[src/rtl/uart_pkg.sv]
// Shared constants, state encoding and helpers for the UART receive path.
package uart_pkg;

   localparam int PARITY_NONE = 0;
   localparam int PARITY_ODD  = 1;
   localparam int PARITY_EVEN = 2;

   typedef enum logic [2:0] {
      S_IDLE,
      S_START,
      S_DATA,
      S_PARITY,
      S_STOP,
      S_WAIT_HIGH
   } rx_state_e;

   // Clocks per serial bit; integer divide, so the rate error is truncated.
   function automatic int clks_per_bit(input int clk_hz, input int baud);
      return clk_hz / baud;
   endfunction

endpackage

[src/rtl/uart_rx_sync_vote.sv]
// Two-flop synchroniser followed by a 3-tap majority vote. Everything
// resets to 1 so an idle-high line never looks like a start bit.
module uart_rx_sync_vote (
   input  logic clk,
   input  logic rst_n,
   input  logic din,
   output logic line,
   output logic vote
);

   logic [1:0] sync;
   logic [2:0] taps;

   // Synchronise the pin and keep the three most recent synchronised samples.
   always_ff @(posedge clk or negedge rst_n) begin
      if (!rst_n) begin
         // NOTE: reset to the idle level (1), not 0, or every reset release fakes a start bit.
         sync <= 2'b11;
         taps <= 3'b111;
      end else begin
         // NOTE: non-blocking so each stage captures the previous stage's old value.
         sync <= {sync[0], din};
         taps <= {taps[1:0], sync[1]};
      end
   end

   assign line = sync[1];
   assign vote = (taps[0] & taps[1]) | (taps[0] & taps[2]) | (taps[1] & taps[2]);

endmodule

[src/rtl/uart_rx_frame.sv]
// Parametrised UART receiver: configurable width/parity/stop bits, majority
// sampling, error flags and a valid/ready holding register.
module uart_rx_frame
   import uart_pkg::*;
#(
   parameter int CLK_RATE  = 100000000,
   parameter int BAUD_RATE = 9600,
   parameter int DATA_BITS = 8,
   parameter int PARITY    = 0,
   parameter int STOP_BITS = 1
) (
   input  logic                 clk,
   input  logic                 rst_n,
   input  logic                 uart_data_in,
   output logic [DATA_BITS-1:0] rx_data,
   output logic                 rx_valid,
   input  logic                 rx_ready,
   output logic                 parity_err,
   output logic                 frame_err,
   output logic                 overrun,
   output logic                 busy
);

   localparam int CLKS_PER_BIT = clks_per_bit(CLK_RATE, BAUD_RATE);
   localparam int HALF         = CLKS_PER_BIT / 2;
   localparam int CNT_W        = $clog2(CLKS_PER_BIT);
   localparam int BIT_W        = $clog2(DATA_BITS);

   localparam logic [CNT_W-1:0] CNT_HALF   = CNT_W'(HALF - 1);
   localparam logic [CNT_W-1:0] CNT_LAST   = CNT_W'(CLKS_PER_BIT - 1);
   localparam logic [BIT_W-1:0] BIT_LAST   = BIT_W'(DATA_BITS - 1);
   localparam logic             PAR_ON     = (PARITY != PARITY_NONE);
   localparam logic             PAR_TARGET = (PARITY == PARITY_ODD);

   rx_state_e            state, state_nxt;
   logic [CNT_W-1:0]     clk_cnt;
   logic [BIT_W-1:0]     bit_idx;
   logic                 stop_idx;
   logic [DATA_BITS-1:0] shift_reg;
   logic                 par_err_q;
   logic                 frm_err_q;
   logic                 line;
   logic                 vote;
   logic                 start_pt;
   logic                 bit_pt;
   logic                 stop_last;
   logic                 frame_done;

   uart_rx_sync_vote u_sync_vote (
      .clk   (clk),
      .rst_n (rst_n),
      .din   (uart_data_in),
      .line  (line),
      .vote  (vote)
   );

   // State register.
   always_ff @(posedge clk or negedge rst_n) begin
      if (!rst_n) state <= S_IDLE;
      else        state <= state_nxt;
   end

   // Next-state decode; a low last stop sample parks in WAIT_HIGH until the line recovers.
   always_comb begin
      // NOTE: default first so no path through the case leaves state_nxt unassigned (latch).
      state_nxt = state;
      case (state)
         S_IDLE:      if (!line) state_nxt = S_START;
         S_START:     if (start_pt) state_nxt = vote ? S_IDLE : S_DATA;
         S_DATA:      if (bit_pt && bit_idx == BIT_LAST) state_nxt = PAR_ON ? S_PARITY : S_STOP;
         S_PARITY:    if (bit_pt) state_nxt = S_STOP;
         S_STOP:      if (frame_done) state_nxt = vote ? S_IDLE : S_WAIT_HIGH;
         S_WAIT_HIGH: if (line) state_nxt = S_IDLE;
         default:     state_nxt = S_IDLE;
      endcase
   end

   // Sample strobes and status derived from the current state.
   always_comb begin
      busy       = (state != S_IDLE);
      start_pt   = (state == S_START) && (clk_cnt == CNT_HALF);
      bit_pt     = ((state == S_DATA) || (state == S_PARITY) || (state == S_STOP)) &&
                   (clk_cnt == CNT_LAST);
      stop_last  = (STOP_BITS == 1) || stop_idx;
      frame_done = (state == S_STOP) && bit_pt && stop_last;
   end

   // Bit timing counter, payload shift register and per-frame error accumulators.
   always_ff @(posedge clk or negedge rst_n) begin
      if (!rst_n) begin
         clk_cnt   <= '0;
         bit_idx   <= '0;
         stop_idx  <= 1'b0;
         shift_reg <= '0;
         par_err_q <= 1'b0;
         frm_err_q <= 1'b0;
      end else begin
         case (state)
            S_START: begin
               if (start_pt) begin
                  clk_cnt   <= '0;
                  bit_idx   <= '0;
                  stop_idx  <= 1'b0;
                  par_err_q <= 1'b0;
                  frm_err_q <= 1'b0;
               end else begin
                  clk_cnt <= clk_cnt + 1'b1;
               end
            end
            S_DATA, S_PARITY, S_STOP: begin
               if (bit_pt) begin
                  clk_cnt <= '0;
                  if (state == S_DATA) begin
                     // LSB arrives first, so shifting right leaves bit 0 at the bottom.
                     shift_reg <= {vote, shift_reg[DATA_BITS-1:1]};
                     bit_idx   <= bit_idx + 1'b1;
                  end else if (state == S_PARITY) begin
                     par_err_q <= PAR_ON && ((^shift_reg ^ vote) != PAR_TARGET);
                  end else begin
                     if (!vote) frm_err_q <= 1'b1;
                     stop_idx <= 1'b1;
                  end
               end else begin
                  clk_cnt <= clk_cnt + 1'b1;
               end
            end
            default: clk_cnt <= '0;
         endcase
      end
   end

   // Holding register: load a completed frame if there is room, otherwise drop it and flag overrun.
   always_ff @(posedge clk or negedge rst_n) begin
      if (!rst_n) begin
         rx_data    <= '0;
         rx_valid   <= 1'b0;
         parity_err <= 1'b0;
         frame_err  <= 1'b0;
         overrun    <= 1'b0;
      end else begin
         overrun <= 1'b0;
         if (frame_done) begin
            if (!rx_valid || rx_ready) begin
               rx_data    <= shift_reg;
               parity_err <= par_err_q;
               frame_err  <= frm_err_q | ~vote;
               rx_valid   <= 1'b1;
            end else begin
               overrun <= 1'b1;
            end
         end else if (rx_ready) begin
            rx_valid <= 1'b0;
         end
      end
   end

endmodule

[config.mk]
export PLATFORM = ihp-sg13g2
export DESIGN_NAME = uart_rx_frame
export DESIGN_NICKNAME = d
export VERILOG_FILES = /design/src/rtl/uart_pkg.sv /design/src/rtl/uart_rx_sync_vote.sv /design/src/rtl/uart_rx_frame.sv
export SDC_FILE = /design/constraint.sdc
export NUM_CORES = 1
export LEC_CHECK = 0
export ABC_AREA = 1
export BUFFER_PORTS_ARGS = -buffer_cell sg13g2_buf_2
export CELL_PAD_IN_SITES_DETAIL_PLACEMENT = 1
export CELL_PAD_IN_SITES_GLOBAL_PLACEMENT = 2
export CORE_ASPECT_RATIO = 0.9
export CORE_MARGIN = 24
export CORE_UTILIZATION = 37
export CTS_BUF_LIST = sg13g2_buf_8
export CTS_CLUSTER_SIZE = 6
export DETAILED_ROUTE_END_ITERATION = 10
export PLACE_DENSITY = 0.85
export SETUP_SLACK_MARGIN = 0.4
export SYNTH_ARGS = -nofsm -noshare
export SYNTH_HDL_FRONTEND = slang
export SYNTH_HIERARCHICAL = 1
export SYNTH_SLANG_ARGS = --single-unit
export TNS_END_PERCENT = 100
[constraint.sdc]
create_clock -name clk -period 1.1 [get_ports clk]
set_input_delay 0.33 -clock clk [delete_from_list [all_inputs] [get_ports clk]]
set_output_delay 0.33 -clock clk [all_outputs]
set_load 0.01 [all_outputs]
==> Flow_metrics.wiki, run 1 <==
{| class="wikitable"
! Metric !! Value
|-
| Run status || complete, but fails checks
|-
| Violations in the final reports || setup timing
|-
| Hold crit path type || flip-flop to flip-flop
|-
| Post-synthesis average cell area || about 17 um^2
|-
| CTS H-Tree Depth || 3
|-
| DIE AREA || 21,800 um^2
|-
| Final-report setup violation count || 35
|-
| Post-detailed-route count of antenna-violating nets || 0
|-
| Area share of the largest cell type after synthesis || 59.9%
|-
| Number of top-level pins || 17
|-
| Total DRC errors in the routed layout || 0
|-
| Residual overflow from global routing || 0
|-
| Power dissipated by switching net loads || 1.24 mW
|-
| Net count of the mapped netlist || 225
|-
| Final standard cell area without fillers || between 5000 and 6000 um^2
|-
| Number of endpoints with negative hold slack in the final report || 0
|-
| Antenna violations before repair || 0
|-
| Average via count per standard cell || ~5.5
|-
| Leakage power || ~260 nW
|-
| Crit-path cells || inv_2, buf_1, nor4_2, nand3_1, o21ai_1, nand2_2, nor2b_2, nand2_2, o21ai_1
|-
| Cell variety after synth || 27
|-
| Area Overhead vs Synth || 47.7%
|-
| Total via count after detailed routing || between 1,500 and 2,000
|-
| Unrepaired setup endpoints after global routing || yes
|-
| IO Port Bufs || 15
|-
| Part of the total power dissipated in combinational logic || between 20% and 30%
|-
| Dominant cell by count in the synthesized netlist || sg13g2_dfrbpq_1
|-
| Launching instance or port of the critical path || clk_cnt[12]$_DFF_PN0_
|-
| Endpoint of the lowest-slack register-to-register path || state[1]$_DFFE_PN0P_
|-
| Portion of the post-synthesis area used by sequential elements || between 50% and 60%
|-
| Fmax || ~0.75 GHz
|-
| Combined area of all synthesized cells || between 3000 and 4000 um^2
|-
| Starting utilization of the core area || between 30 and 40%
|-
| Pin count of the biggest net entering global routing || 9
|-
| Clock slew at reported path FFs || 0.03 ns
|-
| Power density of the placed cells || just over 900 nW/um^2
|-
| Crit. End Element || flip-flop
|-
| Final Instance Count excl. Fillers || between 300 and 400
|-
| CP delay by family, top || simple AND/OR/NAND/NOR gates
|-
| Main synth FF type || sg13g2_dfrbpq_1
|-
| Count of inserted tapcells || 0
|-
| Total of flip-flops plus latches after synthesis || 45
|-
| Clock Tree Root || sg13g2_buf_8
|-
| P_int || ~3.7 mW
|-
| DPL Wire Length || approximately 5200 um
|-
| Die extent in y || 143 um
|-
| Max-slew violation count || 0
|-
| Number of placed instances, taps included || between 200 and 300
|-
| Hold_buf cts || 0
|-
| Crit start category || flip-flop
|-
| Pins over their fanout limit || 0
|-
| Post-Route Utilization || a little under three fifths
|-
| Final worst clock skew || about 0.0045 ns
|-
| Floorplan die width || approximately 150 um
|-
| Area of the core || 9540 um^2
|-
| Critical path start-end classification || flip-flop to flip-flop
|-
| Number of global-route vias before repair || 2,061
|-
| Max reg flops || 14
|-
| Dpl cell area || 4340 um^2
|-
| Share of the clock period used by the worst path after layout || 121%
|-
| Worst Path Required || 1.13 ns
|-
| Final routed wire length divided by cell count || between 20 and 30 um
|-
| Cell types with the highest counts after synthesis || 45 x sg13g2_dfrbpq_1, 31 x sg13g2_inv_1, 31 x sg13g2_nand2_1
|-
| Final min period || roughly 1.3 ns
|-
| ANT cells || 0
|-
| First-pass GRT wire length || 13,300 um
|-
| Iteration-0 DRC count of the detailed router || about 110
|-
| Remaining max-slew budget at the tightest pin || approximately nine tenths
|-
| Number of warnings issued by yosys || 4
|-
| Net total in the final layout || 356
|-
| Crit path buffers/inverters || 2
|-
| Final estimated routing congestion in global placement || ~0.46
|-
| Post-route worst setup slack || -0.234 ns
|-
| Fraction of layout instances using a drive strength above 1 || 39.8%
|-
| Clock insertion delay at the later pin of the skew report || approximately 0.17 ns
|-
| Worst setup path endpoint || state[1]$_DFFE_PN0P_
|-
| Fillers || 640
|-
| Number of stages on the worst setup path || 9
|-
| Actual transition at the worst max-transition pin || approximately 0.21 ns
|-
| Router iterations before antenna repair || 4
|-
| Max VDD drop || between 10 and 15 mV
|-
| Reg2Reg Depth || 9
|-
| Wire length after detailed routing || 9030 um
|-
| Number of sinks driven by the clock tree || between 40 and 50
|-
| Worst-case clock buffer depth || 2
|-
| Delay of the slowest cell on the worst path || approximately 0.21 ns
|-
| Slowest cell on the critical path || sg13g2_o21ai_1
|-
| Top cells by area in the synthesized netlist || sg13g2_dfrbpq_1 60%, sg13g2_nand2_1 6.1%, sg13g2_o21ai_1 5.7%
|-
| Clock tree from TritonCTS || done
|-
| Num CTS Buffers || 9
|-
| Register-to-Register Setup Slack || -0.23 ns
|-
| Max-cap viol count || 0
|-
| Switching share of power || around 25%
|-
| Cell type with the largest total area after synthesis || sg13g2_dfrbpq_1
|-
| Critical register-to-register path startpoint || clk_cnt[12]$_DFF_PN0_
|-
| Post-Syn Instances || about 220
|-
| CP arrival || 1.37 ns
|-
| GR Util All Layers || ~5.4%
|-
| Placement row count || 24
|-
| Sequential share of power || 49.8%
|-
| Maximum fanout along the worst path || 6
|-
| Clock power share || a little over a fifth
|}
## final cells by class
type	instances	area [um^2]	area share, %
clock inverter	7	38.1	0.701
timing repair buffer	123	1290	23.7
multi-input combinational	138	1440	26.5
inverter	34	221	4.07
sequential	45	2230	41.0
clock buffer	9	212	3.91
tie	1	7.26	0.134
## cell usage in the layout (no fill, tap or decap), drive strengths merged
master | netlist | layout
nand4 | 2 | 2
nor3 | 17 | 17
nor2 | 29 | 29
or2 | 2 | 2
nor2b | 3 | 3
nand2 | 38 | 38
nand2b | 2 | 2
a21oi | 8 | 8
tielo | 1 | 1
nor4 | 2 | 2
inv | 34 | 41
buf | 3 | 132
nand3b | 1 | 1
and2 | 1 | 1
o21ai | 23 | 23
dfrbpq | 45 | 45
nand3 | 9 | 9
mux2 | 1 | 1
## per-layer routing
metal | track usage (%) | wire length, um | vias to the layer above
Metal1 | - | - | 1010
Metal2 | 14.9 | 5440 | 919
Metal3 | 7.52 | 3350 | 31
Metal4 | 0.0643 | 234 | 0
Metal5 | 0 | 0 | -
## power groups by stage
stage               logic [mW]  registers (mW)  clock network (mW)
floorplan                0.437            2.47                   0
global placement         0.736            2.47                   0
detailed placement       0.764            2.48                   0
CTS                       1.14            2.46                1.08
global route              1.55            2.48                1.16
finish                    1.43            2.47                1.07
## repair_timing
action                                  in CTS  in global routing
endpoints found under the setup margin      52                 52
resized for setup                           61                 42
hold endpoints to repair                     0                  0
pin swaps                                   20                 18
setup buffers                               29                 13
## worst reg2reg max path, stage delays in order (launching register included)
cell and delay [ns]:
sg13g2_dfrbpq_1 0.19, sg13g2_inv_2 0.04, sg13g2_buf_1 0.07, sg13g2_nor4_2 0.13
sg13g2_nand3_1 0.10, sg13g2_o21ai_1 0.21, sg13g2_nand2_2 0.14, sg13g2_nor2b_2 0.07
sg13g2_nand2_2 0.10, sg13g2_o21ai_1 0.12
## logic make-up (layout without fill, tap and decap cells)
| kind of cell | after synthesis | count (layout) | synth area share, % |
|---|---|---|---|
| AOI/OAI and AO/OA | 31 | 31 | 7.79 |
| and+or+nand+nor | 106 | 106 | 24.9 |
| other | 1 | 1 | 0.197 |
| muxes | 1 | 1 | 0.493 |
| buffers and inverters | 37 | 173 | 6.76 |
| DFF | 45 | 45 | 59.9 |
## metrics by stage
stage               hold slack [ns]  worst slack [ns]  total power [mW]  TNS [ns]
CTS                           0.204            -0.126              4.68     -2.02
global route                  0.213            -0.342              5.19     -8.68
global placement              0.190            -0.121              3.21     -1.38
floorplan                     0.184           -0.0759              2.91    -0.913
detailed placement            0.197            -0.231              3.24     -2.75
finish                        0.206            -0.234              4.97     -4.88
## how the worst min path moves through the flow
stage | startpoint | endpoint | slack [ns] | cells past startpoint
2_1_floorplan | u_sync_vote/sync[0]$_DFF_PN1_ | u_sync_vote/sync[1]$_DFF_PN1_ | 0.18 | 0
3_3_place_gp | u_sync_vote/sync[0]$_DFF_PN1_ | u_sync_vote/sync[1]$_DFF_PN1_ | 0.19 | 0
3_5_place_dp | u_sync_vote/sync[1]$_DFF_PN1_ | u_sync_vote/taps[0]$_DFF_PN1_ | 0.20 | 0
4_1_cts | u_sync_vote/sync[1]$_DFF_PN1_ | u_sync_vote/taps[0]$_DFF_PN1_ | 0.20 | 0
5_1_grt | u_sync_vote/sync[0]$_DFF_PN1_ | u_sync_vote/sync[1]$_DFF_PN1_ | 0.21 | 0
6_report | u_sync_vote/sync[1]$_DFF_PN1_ | u_sync_vote/taps[0]$_DFF_PN1_ | 0.21 | 0
(Power assumes the default switching activity.)
==> run 2: changes to the inputs <==
- RECOVER_POWER: unset -> 100
==> run 2 against run 1 <==
The flow still finishes with violations (setup timing); cell area decreased by 1.8%; maximum frequency fell by 0.20%; power down 1.4%; first-iteration DRC count decreased by 2.8%; clock-buffer cell count stayed put.
==> Flow_metrics.wiki, run 2 (synthesis results as in run 1) <==
{| class="wikitable"
! Metric !! Value
|-
| Run status || complete, but fails checks
|-
| Violations in the final reports || setup timing
|-
| Fillers || 650
|-
| Router iterations before antenna repair || 4
|-
| Pins over their fanout limit || 0
|-
| Worst hold slack across all endpoints || 0.206 ns
|-
| Iteration-0 DRC count of the detailed router || approximately 100
|-
| Final min period || around 1.3 ns
|-
| Actual transition at the worst max-transition pin || between 0.2 and 0.25 ns
|-
| ANT cells || 0
|-
| CP arrival || ~1.4 ns
|-
| Final routed wire length divided by cell count || ~25 um
|-
| Power dissipated by switching net loads || approximately 1.2 mW
|-
| Floorplan die width || around 150 um
|-
| Pin count of the biggest net entering global routing || 9
|-
| DRT Metal2 WL || between 5000 and 6000 um
|-
| Die extent in y || between 100 and 150 um
|-
| Final estimated routing congestion in global placement || about 0.46
|-
| Fraction of layout instances using a drive strength above 1 || 34.5%
|-
| Area of the core || 9540 um^2
|-
| P_int || around 3.7 mW
|-
| Area Overhead vs Synth || 45.1%
|-
| Area taken by multi-input logic gates || 1430 um^2
|-
| Delay of the slowest cell on the worst path || 0.21 ns
|-
| Total DRC errors in the routed layout || 0
|-
| Max-cap viol count || 0
|-
| Post-route worst setup slack || -0.237 ns
|-
| Leakage power || ~260 nW
|-
| Placement row count || 24
|-
| Number of global-route vias before repair || slightly above 2,000
|-
| Share of the clock period used by the worst path after layout || 122%
|-
| CTS H-Tree Depth || 3
|-
| Hold_buf cts || 0
|-
| Fmax || about 0.75 GHz
|-
| Number of sinks driven by the clock tree || 45
|-
| Post-detailed-route count of antenna-violating nets || 0
|-
| Max-slew violation count || 0
|-
| IO Port Bufs || 15
|-
| Max reg flops || 14
|-
| Total via count after detailed routing || roughly 2,000
|-
| Crit. End Element || flip-flop
|-
| Count of inserted tapcells || 0
|-
| Net total in the final layout || 356
|-
| First-pass GRT wire length || 13,300 um
|-
| Wire length after detailed routing || around 9000 um
|-
| Starting utilization of the core area || 38.6%
|-
| Num CTS Buffers || 9
|-
| Final standard cell area without fillers || roughly 5300 um^2
|-
| Metal4 wirelength from detailed routing || 231 um
|-
| Average via count per standard cell || 5.50
|-
| Maximum fanout along the worst path || 6
|-
| Critical path start-end classification || flip-flop to flip-flop
|-
| Clock power share || between 20 and 25%
|-
| Clock tree from TritonCTS || done
|-
| Crit-path cells || inv_2, buf_1, nor4_2, nand3_1, o21ai_1, nand2_2, nor2b_2, nand2_2, o21ai_1
|-
| Area taken by flip-flops and latches || 2220 um^2
|-
| GR Util All Layers || 5.36%
|-
| Switching share of power || between 20 and 30%
|-
| Clock slew at reported path FFs || approximately 0.030 ns
|-
| Hold crit path type || flip-flop to flip-flop
|-
| Clock insertion delay at the later pin of the skew report || roughly 0.17 ns
|-
| Worst-case clock buffer depth || 2
|-
| Top library cells by usage in the layout, fill and taps aside || 88 x sg13g2_buf_1, 35 x sg13g2_dfrbpq_1, 29 x sg13g2_inv_1
|-
| Slowest cell on the critical path || sg13g2_o21ai_1
|-
| Max VDD drop || 14.0 mV
|-
| Final worst clock skew || 0.00486 ns
|-
| Final-report setup violation count || 35
|-
| Unrepaired setup endpoints after global routing || yes
|-
| Routed length on Metal3 || roughly 3400 um
|-
| Power density of the placed cells || just over 900 nW/um^2
|-
| DIE AREA || roughly 22,000 um^2
|-
| Part of the total power dissipated in combinational logic || 27.8%
|-
| Worst Path Required || approximately 1.1 ns
|-
| Antenna violations before repair || 0
|-
| Most common cell after layout, fill and taps aside || sg13g2_buf_1
|-
| DPL Wire Length || approximately 5200 um
|-
| Dpl cell area || roughly 4300 um^2
|-
| Remaining max-slew budget at the tightest pin || about 90%
|-
| Clock Tree Root || sg13g2_buf_8
|-
| Sequential share of power || between 50% and 60%
|-
| Number of endpoints with negative hold slack in the final report || 0
|-
| Residual overflow from global routing || 0
|-
| Number of top-level pins || 17
|-
| Crit start category || flip-flop
|}
==> run 2: changes by cell type in the layout (fill, tap and decap cells not counted) <==
cell,previous run,this run
sg13g2_dfrbpq_1,31,35
sg13g2_nor3_2,13,12
sg13g2_nand2_2,19,18
sg13g2_buf_2,25,17
sg13g2_buf_1,75,88
sg13g2_buf_4,3,1
sg13g2_nor3_1,4,5
sg13g2_buf_8,29,26
sg13g2_dfrbpq_2,14,10
sg13g2_nand2_1,19,20
==> run 2: stage by stage <==
| step | cells | worst slack [ns] | total power [mW] | util [%] | TNS [ns] |
|---|---|---|---|---|---|
| final | 357 | -0.237 | 4.90 | 56.0 | -5.24 |
| after global routing | 357 | -0.342 | 5.12 | 56.0 | -9.49 |
| after CTS | 344 | -0.126 | 4.68 | 53.6 | -2.02 |
| after detailed placement | 299 | -0.231 | 3.24 | 45.5 | -2.75 |
| after global placement | 299 | -0.121 | 3.21 | 45.5 | -1.38 |
| after floorplan | 221 | -0.0759 | 2.91 | - | -0.913 |
==> run 2: final timing paths <==
| check | from | end | slack (ns) | depth (start not counted) |
|---|---|---|---|---|
| setup / recovery | clk_cnt[12]$_DFF_PN0_ | state[1]$_DFFE_PN0P_ | -0.24 | 9 |
| hold / removal | u_sync_vote/sync[1]$_DFF_PN1_ | u_sync_vote/taps[0]$_DFF_PN1_ | 0.21 | 0 |
| setup reg to reg | clk_cnt[12]$_DFF_PN0_ | state[1]$_DFFE_PN0P_ | -0.24 | 9 |
| hold reg to reg | u_sync_vote/sync[1]$_DFF_PN1_ | u_sync_vote/taps[0]$_DFF_PN1_ | 0.21 | 0 |
| max in group asynchronous | rst_n | clk_cnt[7]$_DFF_PN0_ | 0.12 | 3 |
| min in group asynchronous | rst_n | u_sync_vote/sync[1]$_DFF_PN1_ | 0.44 | 1 |
==> run 2: area by class of cell <==
class / count / share of cell area [%]
sequential: 45 / 41.6
timing repair buffer: 123 / 22.6
clock inverter: 7 / 0.714
inverter: 34 / 4.15
multi-input combinational: 138 / 26.8
tie: 1 / 0.136
clock buffer: 9 / 3.98
==> run 2: per-layer routing <==
metal	up-vias	share of wire (%)	GRT usage [%]
Metal5	-	0	0
Metal1	1010	-	-
Metal2	925	60	14.9
Metal4	0	2.6	0.0643
Metal3	29	37	7.52
==> run 2: power groups by stage <==
stage	Sequential (mW)	Combinational, mW	Clock, mW
CTS	2.46	1.14	1.08
global placement	2.47	0.736	0
detailed placement	2.48	0.764	0
global route	2.48	1.48	1.16
finish	2.47	1.36	1.07
floorplan	2.47	0.437	0
==> run 2: worst max-delay path: cells and delay by family (launching register included) <==
family | cells | cell delay [ns]
flip-flops | 1 | 0.19
AO/OA/AOI/OAI | 2 | 0.33
buffers and inverters | 2 | 0.11
AND/OR/NAND/NOR | 5 | 0.54
==> run 2: timing repair <==
item | 4_1_cts | 5_1_grt
gates resized for setup | 61 | 42
setup buffers | 29 | 13
pin swaps | 20 | 18
setup endpoints to repair | 52 | 52
==> run 3: changes to the inputs <==
- CORE_MARGIN: 24 -> 20
- REMOVE_ABC_BUFFERS: unset -> 1
==> run 3 against run 2 <==
The run still ends with setup timing unresolved; register-to-register slack barely moved; largest cell class unchanged; setup slack improved by 0.013 ns; highest routed layer unchanged; worst hold slack lost 0.010 ns; largest power group unchanged.
==> Flow_metrics.wiki, run 3 (synthesis results as in run 1) <==
{| class="wikitable"
! Metric !! Value
|-
| Run status || complete, but fails checks
|-
| Violations in the final reports || setup timing
|-
| Critical path start-end classification || flip-flop to flip-flop
|-
| Wire length after detailed routing || slightly below 9000 um
|-
| Max reg flops || 14
|-
| Final worst clock skew || ~0.0027 ns
|-
| Starting utilization of the core area || between 30% and 40%
|-
| Clock tree from TritonCTS || done
|-
| Number of placed instances, taps included || between 200 and 300
|-
| Number of sinks driven by the clock tree || 45
|-
| First-pass GRT wire length || around 12,000 um
|-
| Top library cells by usage in the layout, fill and taps aside || 91 x sg13g2_buf_1, 37 x sg13g2_dfrbpq_1, 27 x sg13g2_inv_1
|-
| Post-route worst setup slack || -0.224 ns
|-
| Fraction of layout instances using a drive strength above 1 || between 20 and 30%
|-
| Area of the core || 9490 um^2
|-
| DPL Wire Length || 5170 um
|-
| Fmax || between 0.7 and 0.8 GHz
|-
| Residual overflow from global routing || 0
|-
| Worst-case clock buffer depth || 2
|-
| Final routed wire length divided by cell count || ~25 um
|-
| Actual transition at the worst max-transition pin || 0.249 ns
|-
| Most common cell after layout, fill and taps aside || sg13g2_buf_1
|-
| Remaining max-slew budget at the tightest pin || between 90 and 100%
|-
| Number of global-route vias before repair || approximately 2,000
|-
| Fillers || 673
|-
| Net total in the final layout || 351
|-
| Post-Route Utilization || about 54%
|-
| GR Util All Layers || under 10%
|-
| Setup tns final || -5.22 ns
|-
| Area Overhead vs Synth || 39.9%
|-
| Pins over their fanout limit || 0
|-
| Worst Path Required || 1.13 ns
|-
| CP delay by family, top || simple AND/OR/NAND/NOR gates
|-
| Total via count after detailed routing || between 1,500 and 2,000
|-
| CP arrival || around 1.4 ns
|-
| Crit. End Element || flip-flop
|-
| Post-detailed-route count of antenna-violating nets || 0
|-
| Crit-path cells || inv_2, nand4_1, nor3_1, nand3_1, buf_4, nand2_2, nand2_2, buf_1, inv_2, a21oi_1, nor3_1
|-
| Final-report setup violation count || 36
|-
| Number of endpoints with negative hold slack in the final report || 0
|-
| Dpl cell area || 4310 um^2
|-
| Final min period || 1.32 ns
|-
| Clock slew at reported path FFs || approximately 0.030 ns
|-
| Number of top-level pins || 17
|-
| Worst hold slack across all endpoints || 0.196 ns
|-
| Power density of the placed cells || roughly 890 nW/um^2
|-
| Iteration-0 DRC count of the detailed router || 129
|-
| Count of inserted tapcells || 0
|-
| Max VDD drop || 8.74 mV
|-
| Slowest cell on the critical path || sg13g2_dfrbpq_1
|-
| Delay of the slowest cell on the worst path || around 0.19 ns
|-
| Share of the clock period used by the worst path after layout || 120%
|-
| Hold crit path type || flip-flop to flip-flop
|-
| Max-slew violation count || 0
|-
| CTS H-Tree Depth || 3
|-
| DIE AREA || about 20,000 um^2
|-
| Final estimated routing congestion in global placement || between 0.4 and 0.5
|-
| ANT cells || 0
|-
| Pin count of the biggest net entering global routing || 9
|-
| Crit start category || flip-flop
|-
| Final Instance Count excl. Fillers || 348
|-
| Total DRC errors in the routed layout || 0
|-
| Unrepaired setup endpoints after global routing || yes
|-
| Leakage power || approximately 260 nW
|-
| Maximum fanout along the worst path || 5
|-
| Hold_buf cts || 0
|-
| Average via count per standard cell || approximately 5.6
|-
| IO Port Bufs || 15
|-
| Num CTS Buffers || 9
|-
| Clock Tree Root || sg13g2_buf_8
|-
| Max-cap viol count || 0
|-
| Clock insertion delay at the later pin of the skew report || 0.17 ns
|-
| Antenna violations before repair || 0
|-
| Router iterations before antenna repair || 4
|-
| Die extent in y || about 130 um
|-
| Crit path buffers/inverters || 4
|-
| Floorplan die width || 145 um
|-
| Final standard cell area without fillers || approximately 5000 um^2
|-
| Placement row count || 24
|}
[run 3: cell count changes in the layout (fill, tap and decap cells not counted), sizes merged]
cell / change
buf: -5
inv: -4
[run 3: final cells by class]
cell class	instances	area (um^2)	area share, %
multi-input combinational	138	1380	26.9
sequential	45	2220	43.1
inverter	34	210	4.09
tie	1	7.26	0.141
clock inverter	3	16.3	0.317
clock buffer	9	212	4.12
timing repair buffer	118	1100	21.4
[run 3: what timing repair did]
action	4_1_cts	5_1_grt
resized for setup	52	34
endpoints found under the setup margin	52	60
setup buffers	24	13
pin swaps	15	12
[run 3: stage by stage]
stage / power (mW) / worst slack (ns)
2_1_floorplan: 2.88 / -0.112
4_1_cts: 4.48 / -0.168
5_1_grt: 4.75 / -0.302
6_report: 4.56 / -0.224
3_3_place_gp: 3.20 / -0.117
3_5_place_dp: 3.22 / -0.160
[run 3: final timing paths]
path	startpoint	endpoint	slack [ns]	depth (start not counted)
setup / recovery	clk_cnt[4]$_DFF_PN0_	frm_err_q$_DFFE_PN0P_	-0.22	11
hold / removal	u_sync_vote/sync[0]$_DFF_PN1_	u_sync_vote/sync[1]$_DFF_PN1_	0.20	0
setup reg to reg	clk_cnt[4]$_DFF_PN0_	frm_err_q$_DFFE_PN0P_	-0.22	11
hold reg to reg	u_sync_vote/sync[0]$_DFF_PN1_	u_sync_vote/sync[1]$_DFF_PN1_	0.20	0
max in group asynchronous	rst_n	clk_cnt[9]$_DFF_PN0_	0.09	3
min in group asynchronous	rst_n	shift_reg[0]$_DFFE_PN0P_	0.47	1
[run 3: layer usage]
metal	wire [um]	up-vias	track usage, %
Metal1	-	1004	-
Metal3	3190	32	8.28
Metal5	0	-	0
Metal2	5460	925	14.2
Metal4	206	0	0
[run 3: power by group]
part           internal (mW)  total (mW)  switching, mW
Clock                  0.610        1.04          0.434
Combinational          0.436        1.05          0.612
Sequential              2.41        2.47         0.0617
Total                   3.45        4.56           1.11
